`config.mk`:
```
export PLATFORM = asap7
export DESIGN_NAME = framebuffer_stream_receiver
export DESIGN_NICKNAME = d
export VERILOG_FILES = /design/src/rtl/fb_rx_pkg.sv /design/src/rtl/fb_rx_unpacker.sv /design/src/rtl/framebuffer_stream_receiver.sv
export SDC_FILE = /design/constraint.sdc
export NUM_CORES = 1
export LEC_CHECK = 0
export BUFFER_PORTS_ARGS = -buffer_cell BUFx2_ASAP7_75t_R
export CAP_MARGIN = 10
export CORE_ASPECT_RATIO = 1.75
export CORE_MARGIN = 3
export CORE_UTILIZATION = 55
export CORNER = TC
export CTS_CLUSTER_DIAMETER = 25
export DETAILED_ROUTE_END_ITERATION = 16
export GPL_TIMING_DRIVEN = 1
export PLACE_DENSITY = 0.95
export SYNTH_ARGS = -nofsm -noshare
export SYNTH_HDL_FRONTEND = slang
export SYNTH_SLANG_ARGS = --single-unit
```
`constraint.sdc`:
```
# times in ps, capacitances in fF
create_clock -name aclk -period 735 [get_ports aclk]
set_clock_uncertainty 10 [all_clocks]
set_input_delay 73.5 -clock aclk [delete_from_list [all_inputs] [get_ports aclk]]
set_output_delay 73.5 -clock aclk [all_outputs]
set_load 1 [all_outputs]
```
`src/rtl/fb_rx_pkg.sv`:
```
// fb_rx_pkg: shared types and helpers for the framebuffer stream receiver.
package fb_rx_pkg;
    typedef enum logic {EMPTY, UNPACK} state_e;
    localparam int PIXEL_WIDTH = 16;
    typedef struct packed {
        logic [4:0] r;
        logic [5:0] g;
        logic [4:0] b;
    } rgb565_t;
    function automatic int fb_ppb(input int fsw);
        return fsw / PIXEL_WIDTH;
    endfunction
endpackage

```
`src/rtl/fb_rx_unpacker.sv`:
```
// fb_rx_unpacker: holds one accepted beat and emits its RGB565 pixels one per handshake.
module fb_rx_unpacker
    import fb_rx_pkg::*;
#(
    parameter int FSW = 16
) (
    input  logic                   clk_i,
    input  logic                   rst_ni,
    input  logic                   s_tvalid_i,
    output logic                   s_tready_o,
    input  logic                   s_tlast_i,
    input  logic [FSW-1:0]         s_tdata_i,
    output logic                   pix_valid_o,
    input  logic                   pix_ready_i,
    output logic [PIXEL_WIDTH-1:0] pix_data_o,
    output logic                   pix_last_o,
    output logic                   beat_tlast_o
);
    localparam int PPB = fb_ppb(FSW);
    localparam int IW  = PPB > 1 ? $clog2(PPB) : 1;

    state_e         state_q, state_d;
    logic [FSW-1:0] data_q, data_d;
    logic [IW-1:0]  idx_q, idx_d;
    logic           tlast_q, tlast_d;
    logic           accept, hs;
    rgb565_t        pix;

    // Refilling while the final pixel leaves keeps PPB=1 streams at one pixel per clock.
    assign pix_last_o   = idx_q == IW'(PPB - 1);
    assign s_tready_o   = rst_ni && (state_q == EMPTY || (pix_last_o && pix_ready_i));
    assign accept       = s_tvalid_i && s_tready_o;
    assign hs           = state_q == UNPACK && pix_ready_i;
    assign pix          = data_q[int'(idx_q) * PIXEL_WIDTH +: PIXEL_WIDTH];
    assign pix_data_o   = pix;
    assign pix_valid_o  = state_q == UNPACK;
    assign beat_tlast_o = tlast_q;

    always_comb begin
        state_d = state_q;
        data_d  = data_q;
        idx_d   = idx_q;
        tlast_d = tlast_q;
        if (accept) begin
            state_d = UNPACK;
            data_d  = s_tdata_i;
            idx_d   = '0;
            tlast_d = s_tlast_i;
        end else if (hs) begin
            state_d = pix_last_o ? EMPTY : UNPACK;
            idx_d   = pix_last_o ? '0 : idx_q + IW'(1);
        end
    end

    always_ff @(posedge clk_i or negedge rst_ni) begin
        if (!rst_ni) begin
            state_q <= EMPTY;
            data_q  <= '0;
            idx_q   <= '0;
            tlast_q <= 1'b0;
        end else begin
            state_q <= state_d;
            data_q  <= data_d;
            idx_q   <= idx_d;
            tlast_q <= tlast_d;
        end
    end
endmodule

```
`src/rtl/framebuffer_stream_receiver.sv`:
```
// framebuffer_stream_receiver: unpacks framebuffer AXI-Stream beats into an x/y pixel stream.
// Define FB_RX_TLAST_CHECK_EN to enable tlast framing checks and subpart resynchronisation.
module framebuffer_stream_receiver
    import fb_rx_pkg::*;
#(
    parameter int X_RESOLUTION             = 128,
    parameter int Y_RESOLUTION             = 128,
    parameter int Y_LINE_RESOLUTION        = Y_RESOLUTION,
    parameter int FRAMEBUFFER_STREAM_WIDTH = 16
) (
    input  logic                                aclk,
    input  logic                                resetn,
    input  logic                                s_framebuffer_axis_tvalid,
    output logic                                s_framebuffer_axis_tready,
    input  logic                                s_framebuffer_axis_tlast,
    input  logic [FRAMEBUFFER_STREAM_WIDTH-1:0] s_framebuffer_axis_tdata,
    output logic                                m_pixel_valid,
    input  logic                                m_pixel_ready,
    output logic [PIXEL_WIDTH-1:0]              m_pixel_data,
    output logic [$clog2(X_RESOLUTION)-1:0]     m_pixel_x,
    output logic [$clog2(Y_RESOLUTION)-1:0]     m_pixel_y,
    output logic                                m_pixel_sof,
    output logic                                m_pixel_eol,
    output logic                                frame_done,
    output logic                                err_tlast_early,
    output logic                                err_tlast_missing,
    input  logic                                clear_errors
);
    localparam int XW = $clog2(X_RESOLUTION);
    localparam int YW = $clog2(Y_RESOLUTION);

    logic [XW-1:0] x_q, x_d;
    logic [YW-1:0] y_q, y_d;
    logic          fd_q, ee_q, em_q;
    logic          pix_last, beat_tlast, hs, x_end, y_end, expect_last, set_e, set_m;
    int            ns_y;

    fb_rx_unpacker #(.FSW(FRAMEBUFFER_STREAM_WIDTH)) u_unpacker (
        .clk_i        (aclk),
        .rst_ni       (resetn),
        .s_tvalid_i   (s_framebuffer_axis_tvalid),
        .s_tready_o   (s_framebuffer_axis_tready),
        .s_tlast_i    (s_framebuffer_axis_tlast),
        .s_tdata_i    (s_framebuffer_axis_tdata),
        .pix_valid_o  (m_pixel_valid),
        .pix_ready_i  (m_pixel_ready),
        .pix_data_o   (m_pixel_data),
        .pix_last_o   (pix_last),
        .beat_tlast_o (beat_tlast)
    );

    assign hs          = m_pixel_valid && m_pixel_ready;
    assign x_end       = x_q == XW'(X_RESOLUTION - 1);
    assign y_end       = y_q == YW'(Y_RESOLUTION - 1);
    assign expect_last = x_end && ((int'(y_q) + 1) % Y_LINE_RESOLUTION == 0);
    assign ns_y        = int'(y_q) - int'(y_q) % Y_LINE_RESOLUTION + Y_LINE_RESOLUTION;

`ifdef FB_RX_TLAST_CHECK_EN
    // Framing is judged on the beat's final pixel, where the subpart end must sit.
    assign set_e = hs && pix_last && beat_tlast && !expect_last;
    assign set_m = hs && pix_last && !beat_tlast && expect_last;
`else
    logic unused_framing;
    assign unused_framing = pix_last ^ beat_tlast ^ expect_last;
    assign set_e = 1'b0;
    assign set_m = 1'b0;
`endif

    always_comb begin
        x_d = x_q;
        y_d = y_q;
        if (hs) begin
            x_d = (set_e || x_end) ? '0 : x_q + XW'(1);
            y_d = set_e ? (ns_y >= Y_RESOLUTION ? '0 : YW'(ns_y))
                : x_end ? (y_end ? '0 : y_q + YW'(1)) : y_q;
        end
    end

    always_ff @(posedge aclk or negedge resetn) begin
        if (!resetn) begin
            x_q  <= '0;
            y_q  <= '0;
            fd_q <= 1'b0;
            ee_q <= 1'b0;
            em_q <= 1'b0;
        end else begin
            x_q  <= x_d;
            y_q  <= y_d;
            fd_q <= hs && x_end && y_end;
            ee_q <= set_e || (ee_q && !clear_errors);
            em_q <= set_m || (em_q && !clear_errors);
        end
    end

    assign m_pixel_x         = x_q;
    assign m_pixel_y         = y_q;
    assign m_pixel_sof       = m_pixel_valid && x_q == '0 && y_q == '0;
    assign m_pixel_eol       = m_pixel_valid && x_end;
    assign frame_done        = fd_q;
    assign err_tlast_early   = ee_q;
    assign err_tlast_missing = em_q;
endmodule

```
[After elaboration in Yosys (flattened, before gate mapping)]
Index checks and enable logic that the tools add are counted.
Operators by class
  bitwise operators: 2
  reductions and logical operators: 17
  shift-type cells: 1
  equal/unequal tests: 2
  mux-type cells: 8
  $add $sub $neg: 3
Operators by type and width (count)
  $shiftx A16 B6 Y16: 1
  $add A7 B1 Y7 const B: 2
  $eq A7 B7 Y1 const B: 2
  $logic_not A7 Y1: 2
  $mux W7: 2
  $logic_and A1 B1 Y1: 11
  $mux W1: 6
  $not A1 Y1: 2
  $reduce_and A2 Y1: 1
  $reduce_bool A2 Y1: 1
  $add A1 B1 Y1 const B: 1
  $logic_not A1 Y1: 1
  $logic_or A1 B1 Y1: 1
Storage, ports and cells
  logic and storage cells: 41
  register bits: 35
  output and inout bits: 37
  input bits: 22

[Longest topological paths before layout]
Gate-level depths: netlist of the first run.
  depth after elaboration: 6
  mapped depth: 5
  gate-level depth less buffers: 4

[Cells and area by module]
From an unflattened synthesis of the first run, not the netlist that was laid out.
Unflattened totals
  cells, all modules: 158
  area total of the unflattened synthesis: 24.101 µm²
By module, submodules not included
  fb_rx_unpacker: seq. area each 6.823 µm², cells each 80, area each 12.101 µm², instances 1
  framebuffer_stream_receiver: seq. area each 6.444 µm², cells each 78, area each 11.999 µm², instances 1

[Worst setup path before layout of the first run]
OpenSTA, ideal clock, no wires.
  path kind: flip-flop to output port
  start: reg x_q[5], in the netlist m_pixel_x[5]
  end: out m_pixel_sof
  required time: 651.5 ps
  path slack: 461.8 ps
  buffers on the path: 0
  stages on the path, launching flop included: 4
  arrival: 189.7 ps
  cells stage by stage: DFFASRHQNx1 > AND4x2 > AND5x1 > AND5x1
Between the ends
  longest elaborated chain between the ends: 3
Ends and longest elaborated chain
  start: declaration: line framebuffer_stream_receiver.sv:32  | logic [XW-1:0] x_q, x_d;
  start signal: assignment: line framebuffer_stream_receiver.sv:81  | x_q <= '0;
  start signal: assignment: line framebuffer_stream_receiver.sv:87  | x_q <= x_d;
  $logic_not A7 Y1: line framebuffer_stream_receiver.sv:97  | assign m_pixel_sof = m_pixel_valid && x_q == '0 && y_q == '0;
  $logic_and A1 B1 Y1 (2 in series): line framebuffer_stream_receiver.sv:97
  end: declaration: line framebuffer_stream_receiver.sv:22  | output logic m_pixel_sof,
No other way between the ends.

[Worst setup path in the final report of the first run]
  start: reg y_q[4], in the netlist m_pixel_y[4]
  end: out m_pixel_sof
Between the ends
  longest elaborated chain between the ends: 2
Ends and longest elaborated chain
  start: declaration: line framebuffer_stream_receiver.sv:33  | logic [YW-1:0] y_q, y_d;
  start signal: assignment: line framebuffer_stream_receiver.sv:88  | y_q <= y_d;
  $logic_not A7 Y1: line framebuffer_stream_receiver.sv:97
  $logic_and A1 B1 Y1: line framebuffer_stream_receiver.sv:97
No other way between the ends.

==> flow_metrics.tcl, run 1 <==
set metrics [dict create \
    p_per_area_nw_per_um2 5170 \
    worstMarginPinSlew_ps 157 \
    tns_ps 0 \
    drt-pass1-iter-count 3 \
    syn_area_per_cell_sq_um 0.149 \
    htree_levels 2 \
    yosys.area.top_type "DFFASRHQNx1" \
    placedInstanceArea_sq_um 29.9 \
    hold_violations 0 \
    place_congestion 0.529 \
    cts_setup_buffers 0 \
    dieArea_sq_um 158 \
    netlist_instances 154 \
    netlist_area_sq_um 22.9 \
    avgViaCountPerCell 5.45 \
    layout_commonest_cell "BUFx2" \
    drt_wl_total_um 567 \
    final_cell_mix "BUFx2, INVx1, DFFASRHQNx1, TIEHIx1, AO21x1" \
    power.total_uw 159 \
    slew_viol_final 0 \
    drt_iter0_drc 47 \
    diodes 0 \
    crit_fanout 5 \
    seq_area_frac_synth_pct 56.2 \
    ir_worst_vdd_mv 2.17 \
    final-setup-viol-count 0 \
    place.port_buffers 57 \
    final.min_clock_period_ps 366 \
    min_period_over_period_pct 49.7 \
    antenna_left 0 \
    slew_headroom_pct 50.8 \
    dp_slack_ps 375 \
    cp.required_ps 652 \
    grt_use_total_pct 4.24 \
    ys_ff_latch 34 \
    post_drt_wl_per_cell_um 1.85 \
    crit_path_end_kind "output pin" \
    netlist.area_leader.share_pct 56.2 \
    grt_pass1_wl_um 853 \
    cts_tree "done" \
    grt_setup_unrepaired "no" \
    fmaxAchievable_ghz 2.73 \
    grt-ovfl-total 0 \
    syn2layout_area_growth_pct 34.3 \
    numCtsBuffers 5 \
    synth_cell_types 22 \
    seq_area_sq_um 12.9 \
    worstSetupPathType "reg2out" \
    final_cell_area_sq_um 30.8 \
    fillerInstances 188 \
    cts_resized 0 \
    drc 0 \
    io_pins 59 \
    grt_pass1_vias 1651 \
    crit_path_start_kind "flop" \
    clock-sinks 34 \
    clock_path_buffers 2 \
    drive_above_1_share_pct 35.6 \
    num_vias 1672 \
    yosys-top-cells-area "DFFASRHQNx1, XNOR2x2, INVx1" \
    fin_ws_ps 369 \
    min_path_type "in2reg" \
    rows 30 \
    multiInputGateArea_sq_um 8.05 \
    initial_core_util_pct 58.9 \
    whs_ps 20.9 \
    hpwl_um 472 \
    r2r_slack_ps 453 \
    crit_arrival_ps 282 \
    grt_max_degree 36 \
    clockRootBuffer "BUFx2" \
    path_clk_slew_ps 30 \
    status "complete, no violations" \
    core_area_sq_um 38.9 \
    clock_latency_ps 50 \
    fp.dieW_um 10.9 \
    cts_hold_buffers 0 \
    maxCapViolations 0 \
    fin_nets 268 \
    yosysWarnings 1 \
    leakage_nw 18.8 \
    die_h_um 14.5 \
]
-- stage by stage --
step	util, %	instances
floorplan	-	187
global placement	76.8	299
detailed placement	76.8	299
CTS	79.1	307
global route	79.1	307
finish	79.1	307
-- worst max-delay path, stage by stage, from the launching register on --
cell         delay [ps]
DFFASRHQNx1          81
AND4x2               43
AND5x1               43
AND5x1               43
BUFx2                21
-- power breakdown --
group,internal (mW),switching (mW)
clock,0.0205,0.0172
combinational,0.0272,0.0231
sequential,0.0604,0.0109
-- cell type report --
| type | instances | share of cell area, % |
|---|---|---|
| Sequential cell | 34 | 41.9 |
| Inverter | 36 | 5.11 |
| Tap cell | 60 | 5.68 |
| Clock buffer | 8 | 2.89 |
| Tie cell | 34 | 4.83 |
| Multi-Input combinational cell | 78 | 26.1 |
| Timing Repair Buffer | 57 | 13.5 |
-- synth_stat cells --
library cell	instances
INVx1	36
DFFASRHQNx1	34
AO21x1	17
AND3x1	15
XNOR2x2	11
OR3x1	9
BUFx2	5
NOR2x1	5
OR2x2	4
AND2x2	3
AND5x1	2
OA21x2	2
OR4x2	2
AND4x1	1
AND4x2	1
NAND2x1	1
NOR3x1	1
OAI21x1	1
OR4x1	1
OR5x1	1
TIEHIx1	1
XNOR2x1	1
-- per-layer routing --
layer	wire length, um	vias to the layer above	global-route usage [%]
M7	0	-	0
M6	0	0	0
M5	54	0	2.79
M4	85	33	3.12
M3	263	129	8.13
M2	163	879	6.94
M1	-	631	-
-- kinds of logic after synthesis --
kind of cell | Yosys count | synth area share, %
other | 1 | 0.191
AO/OA/AOI/OAI | 20 | 7.89
AND/OR/NAND/NOR | 46 | 18.8
flip-flops | 34 | 56.2
buffers and inverters | 41 | 8.46
XOR/XNOR | 12 | 8.46
-- path summary, 6_finish.rpt --
| path | startpoint | end | depth (start not counted) |
|---|---|---|---|
| max in group asynchronous | resetn | m_pixel_x[0] | 1 |
| worst max-delay path | m_pixel_y[4] | m_pixel_sof | 4 |
| worst min-delay path | clear_errors | err_tlast_early | 2 |
| worst min register to register | err_tlast_early | err_tlast_early | 1 |
| worst max register to register | m_pixel_x[5] | m_pixel_y[6] | 4 |
| min in group asynchronous | resetn | u_unpacker.data_q[3] | 1 |
-- flip-flops by register name, indices dropped and copies added (netlist names) --
signal                  count
frame_done                  1
u_unpacker.pix_valid_o      1
m_pixel_x                   7
m_pixel_y                   7
u_unpacker.data_q          16
err_tlast_early             1
err_tlast_missing           1
(Power assumes the default switching activity.)
==> run 2: changes to the inputs <==
--- a/config.mk
+++ b/config.mk
@@ -5,16 +5,17 @@
 export SDC_FILE = /design/constraint.sdc
 export NUM_CORES = 1
 export LEC_CHECK = 0
+export ABC_AREA = 1
 export BUFFER_PORTS_ARGS = -buffer_cell BUFx2_ASAP7_75t_R
 export CAP_MARGIN = 10
 export CORE_ASPECT_RATIO = 1.75
 export CORE_MARGIN = 3
-export CORE_UTILIZATION = 55
+export CORE_UTILIZATION = 52
 export CORNER = TC
 export CTS_CLUSTER_DIAMETER = 25
 export DETAILED_ROUTE_END_ITERATION = 16
 export GPL_TIMING_DRIVEN = 1
-export PLACE_DENSITY = 0.95
+export PLACE_DENSITY = 0.92
 export SYNTH_ARGS = -nofsm -noshare
 export SYNTH_HDL_FRONTEND = slang
 export SYNTH_SLANG_ARGS = --single-unit
==> constraint.sdc (replaced) <==
# times in ps, capacitances in fF
create_clock -name aclk -period 380 [get_ports aclk]
set_clock_uncertainty 10 [all_clocks]
set_input_delay 38 -clock aclk [delete_from_list [all_inputs] [get_ports aclk]]
set_output_delay 38 -clock aclk [all_outputs]
set_load 1 [all_outputs]
==> run 2 against run 1 <==
Effect of this change: critical path depth unchanged; sequential power rose by 100%; worst hold slack worse by 17 ps; utilization fell by 6.5 points; cell count rose by 5.9%; via count down 1.1%; critical endpoint unchanged.
==> flow_metrics.tcl, run 2 <==
set metrics [dict create \
    drt-pass1-iter-count 3 \
    place.port_buffers 57 \
    cts_tree "done" \
    drive_above_1_share_pct 35.6 \
    clock_path_buffers 2 \
    cts_resized 0 \
    async_flop_share_pct 100 \
    synth_cell_types 27 \
    die_h_um 15.1 \
    yosys.area.top_type "DFFASRHQNx1" \
    core_area_sq_um 44.8 \
    drt_iter0_drc 74 \
    post_drt_wl_per_cell_um 1.75 \
    cts_setup_buffers 0 \
    crit_fanout 4 \
    numCtsBuffers 5 \
    final.min_clock_period_ps 291 \
    syn_area_per_cell_sq_um 0.149 \
    io_pins 59 \
    place_congestion 0.488 \
    syn2layout_area_growth_pct 30.8 \
    htree_levels 2 \
    yosysWarnings 1 \
    regMostFlops "u_unpacker.data_q" \
    p_per_area_nw_per_um2 9830 \
    netlist_instances 167 \
    fin_nets 284 \
    hpwl_um 475 \
    fp.dieW_um 11.2 \
    diodes 0 \
    final-setup-viol-count 0 \
    final_cell_mix "BUFx2, INVx1, DFFASRHQNx1, TIEHIx1, AO21x1" \
    largest_register_ffs 16 \
    grt_use_total_pct 4.13 \
    hold_violations 0 \
    min_period_over_period_pct 76.6 \
    seq_area_frac_synth_pct 51.8 \
    netlist_area_sq_um 24.9 \
    synth_common_cells "INVx1, DFFASRHQNx1, AO21x1" \
    dp_slack_ps 132 \
    worstSetupPathType "reg2out" \
    crit_path_end_kind "output pin" \
    slew_viol_final 0 \
    grt_max_degree 35 \
    drt_wl_total_um 568 \
    whs_ps 3.72 \
    crit_path_start_kind "flop" \
    path_clk_slew_ps 30 \
    grt_pass1_wl_um 882 \
    clockRootBuffer "BUFx2" \
    status "complete, no violations" \
    antenna_left 0 \
    worstMarginPinSlew_ps 103 \
    avgViaCountPerCell 5.09 \
    drc 0 \
    dieArea_sq_um 170 \
    grt_setup_unrepaired "no" \
    num_vias 1654 \
    synth_most_common_cell "INVx1" \
    clock_latency_ps 50 \
    fin_ws_ps 88.8 \
    ys_ff_latch 34 \
    grt_pass1_vias 1719 \
    min_path_type "in2async" \
    yosys-top-cells-area "DFFASRHQNx1, INVx1, AO21x1" \
    layout_commonest_cell "BUFx2" \
    ir_worst_vdd_mv 5.72 \
    rows 32 \
    fmaxAchievable_ghz 3.43 \
    grt-ovfl-total 0 \
    cp.required_ps 332 \
    slew_headroom_pct 67.7 \
    crit_arrival_ps 243 \
    clock-sinks 34 \
    initial_core_util_pct 55.5 \
    synthFlopType "DFFASRHQNx1" \
    leakage_nw 21.3 \
    maxCapViolations 0 \
    netlist.area_leader.share_pct 51.8 \
    tns_ps 0 \
]
run 2: cell count changes after synthesis, moves of 5 or more:
cell,delta
AOI21x1,+5
NAND2x2,+5
NOR2x1,+5
NOR2x2,+5
OR3x1,-9
XNOR2x2,-10
XOR2x2,+5
run 2: path summary, 6_finish.rpt:
check | start | end | slack [ps] | depth (start not counted)
min in group aclk | m_pixel_ready | u_unpacker.pix_valid_o | 4 | 3
worst max-delay path | u_unpacker.pix_valid_o | m_pixel_sof | 89 | 4
worst min-delay path | resetn | u_unpacker.pix_valid_o | 4 | 2
worst min register to register | err_tlast_missing | err_tlast_missing | 45 | 1
max in group asynchronous | resetn | u_unpacker.data_q[3] | 324 | 2
worst max register to register | m_pixel_x[2] | m_pixel_y[5] | 130 | 6
run 2: cells by family after synthesis:
logic type / count (synthesis) / synth area share (%)
buffers and inverters: 45 / 9.61
flip-flops: 34 / 51.8
other: 1 / 0.176
XOR/XNOR: 7 / 4.57
AO/OA/AOI/OAI: 26 / 9.96
AND/OR/NAND/NOR: 54 / 23.9
run 2: cell type report:
type / count / area (sq um)
fillers: 242 / 12.3
tie cells: 34 / 1.49
multi-input cells: 87 / 9.55
flip-flops and latches: 34 / 12.9
repair buffers: 60 / 4.39
clock buffers: 6 / 0.539
well taps: 64 / 1.87
inverters: 40 / 1.81
run 2: power breakdown:
group | internal (mW) | switching, mW | leakage (nW)
combinational | 0.0595 | 0.0623 | 14.9
sequential | 0.119 | 0.0245 | 5.83
clock | 0.0223 | 0.0323 | 0.580
run 2: layer usage:
metal / vias up / GRT usage (%) / wire (um)
M1: 662 / - / -
M5: 0 / 2.63 / 57
M4: 36 / 3.65 / 91
M7: - / 0 / 0
M6: 0 / 0 / 0
M2: 853 / 6.00 / 145
M3: 103 / 8.16 / 274
run 2: critical path: stages, from the launching register on:
cell and delay (ps):
DFFASRHQNx1 80, INVx1 30, AND4x1 35, AND4x1 28
BUFx2 20
run 2: stage by stage:
stage / instances / instance area (sq um) / utilization (%) / power [mW]
6_report: 325 / 32.5 / 72.6 / 0.320
5_1_grt: 325 / 32.5 / 72.6 / 0.334
4_1_cts: 324 / 32.5 / 72.5 / 0.323
3_5_place_dp: 317 / 31.8 / 71.1 / 0.271
3_3_place_gp: 317 / 31.8 / 71.1 / 0.268
2_1_floorplan: 200 / 26.3 / - / 0.228
run 2: what timing repair did:
item,in CTS,in global routing
endpoints found under the hold margin,2,2
endpoints found under the setup margin,0,0
hold buffers,1,1
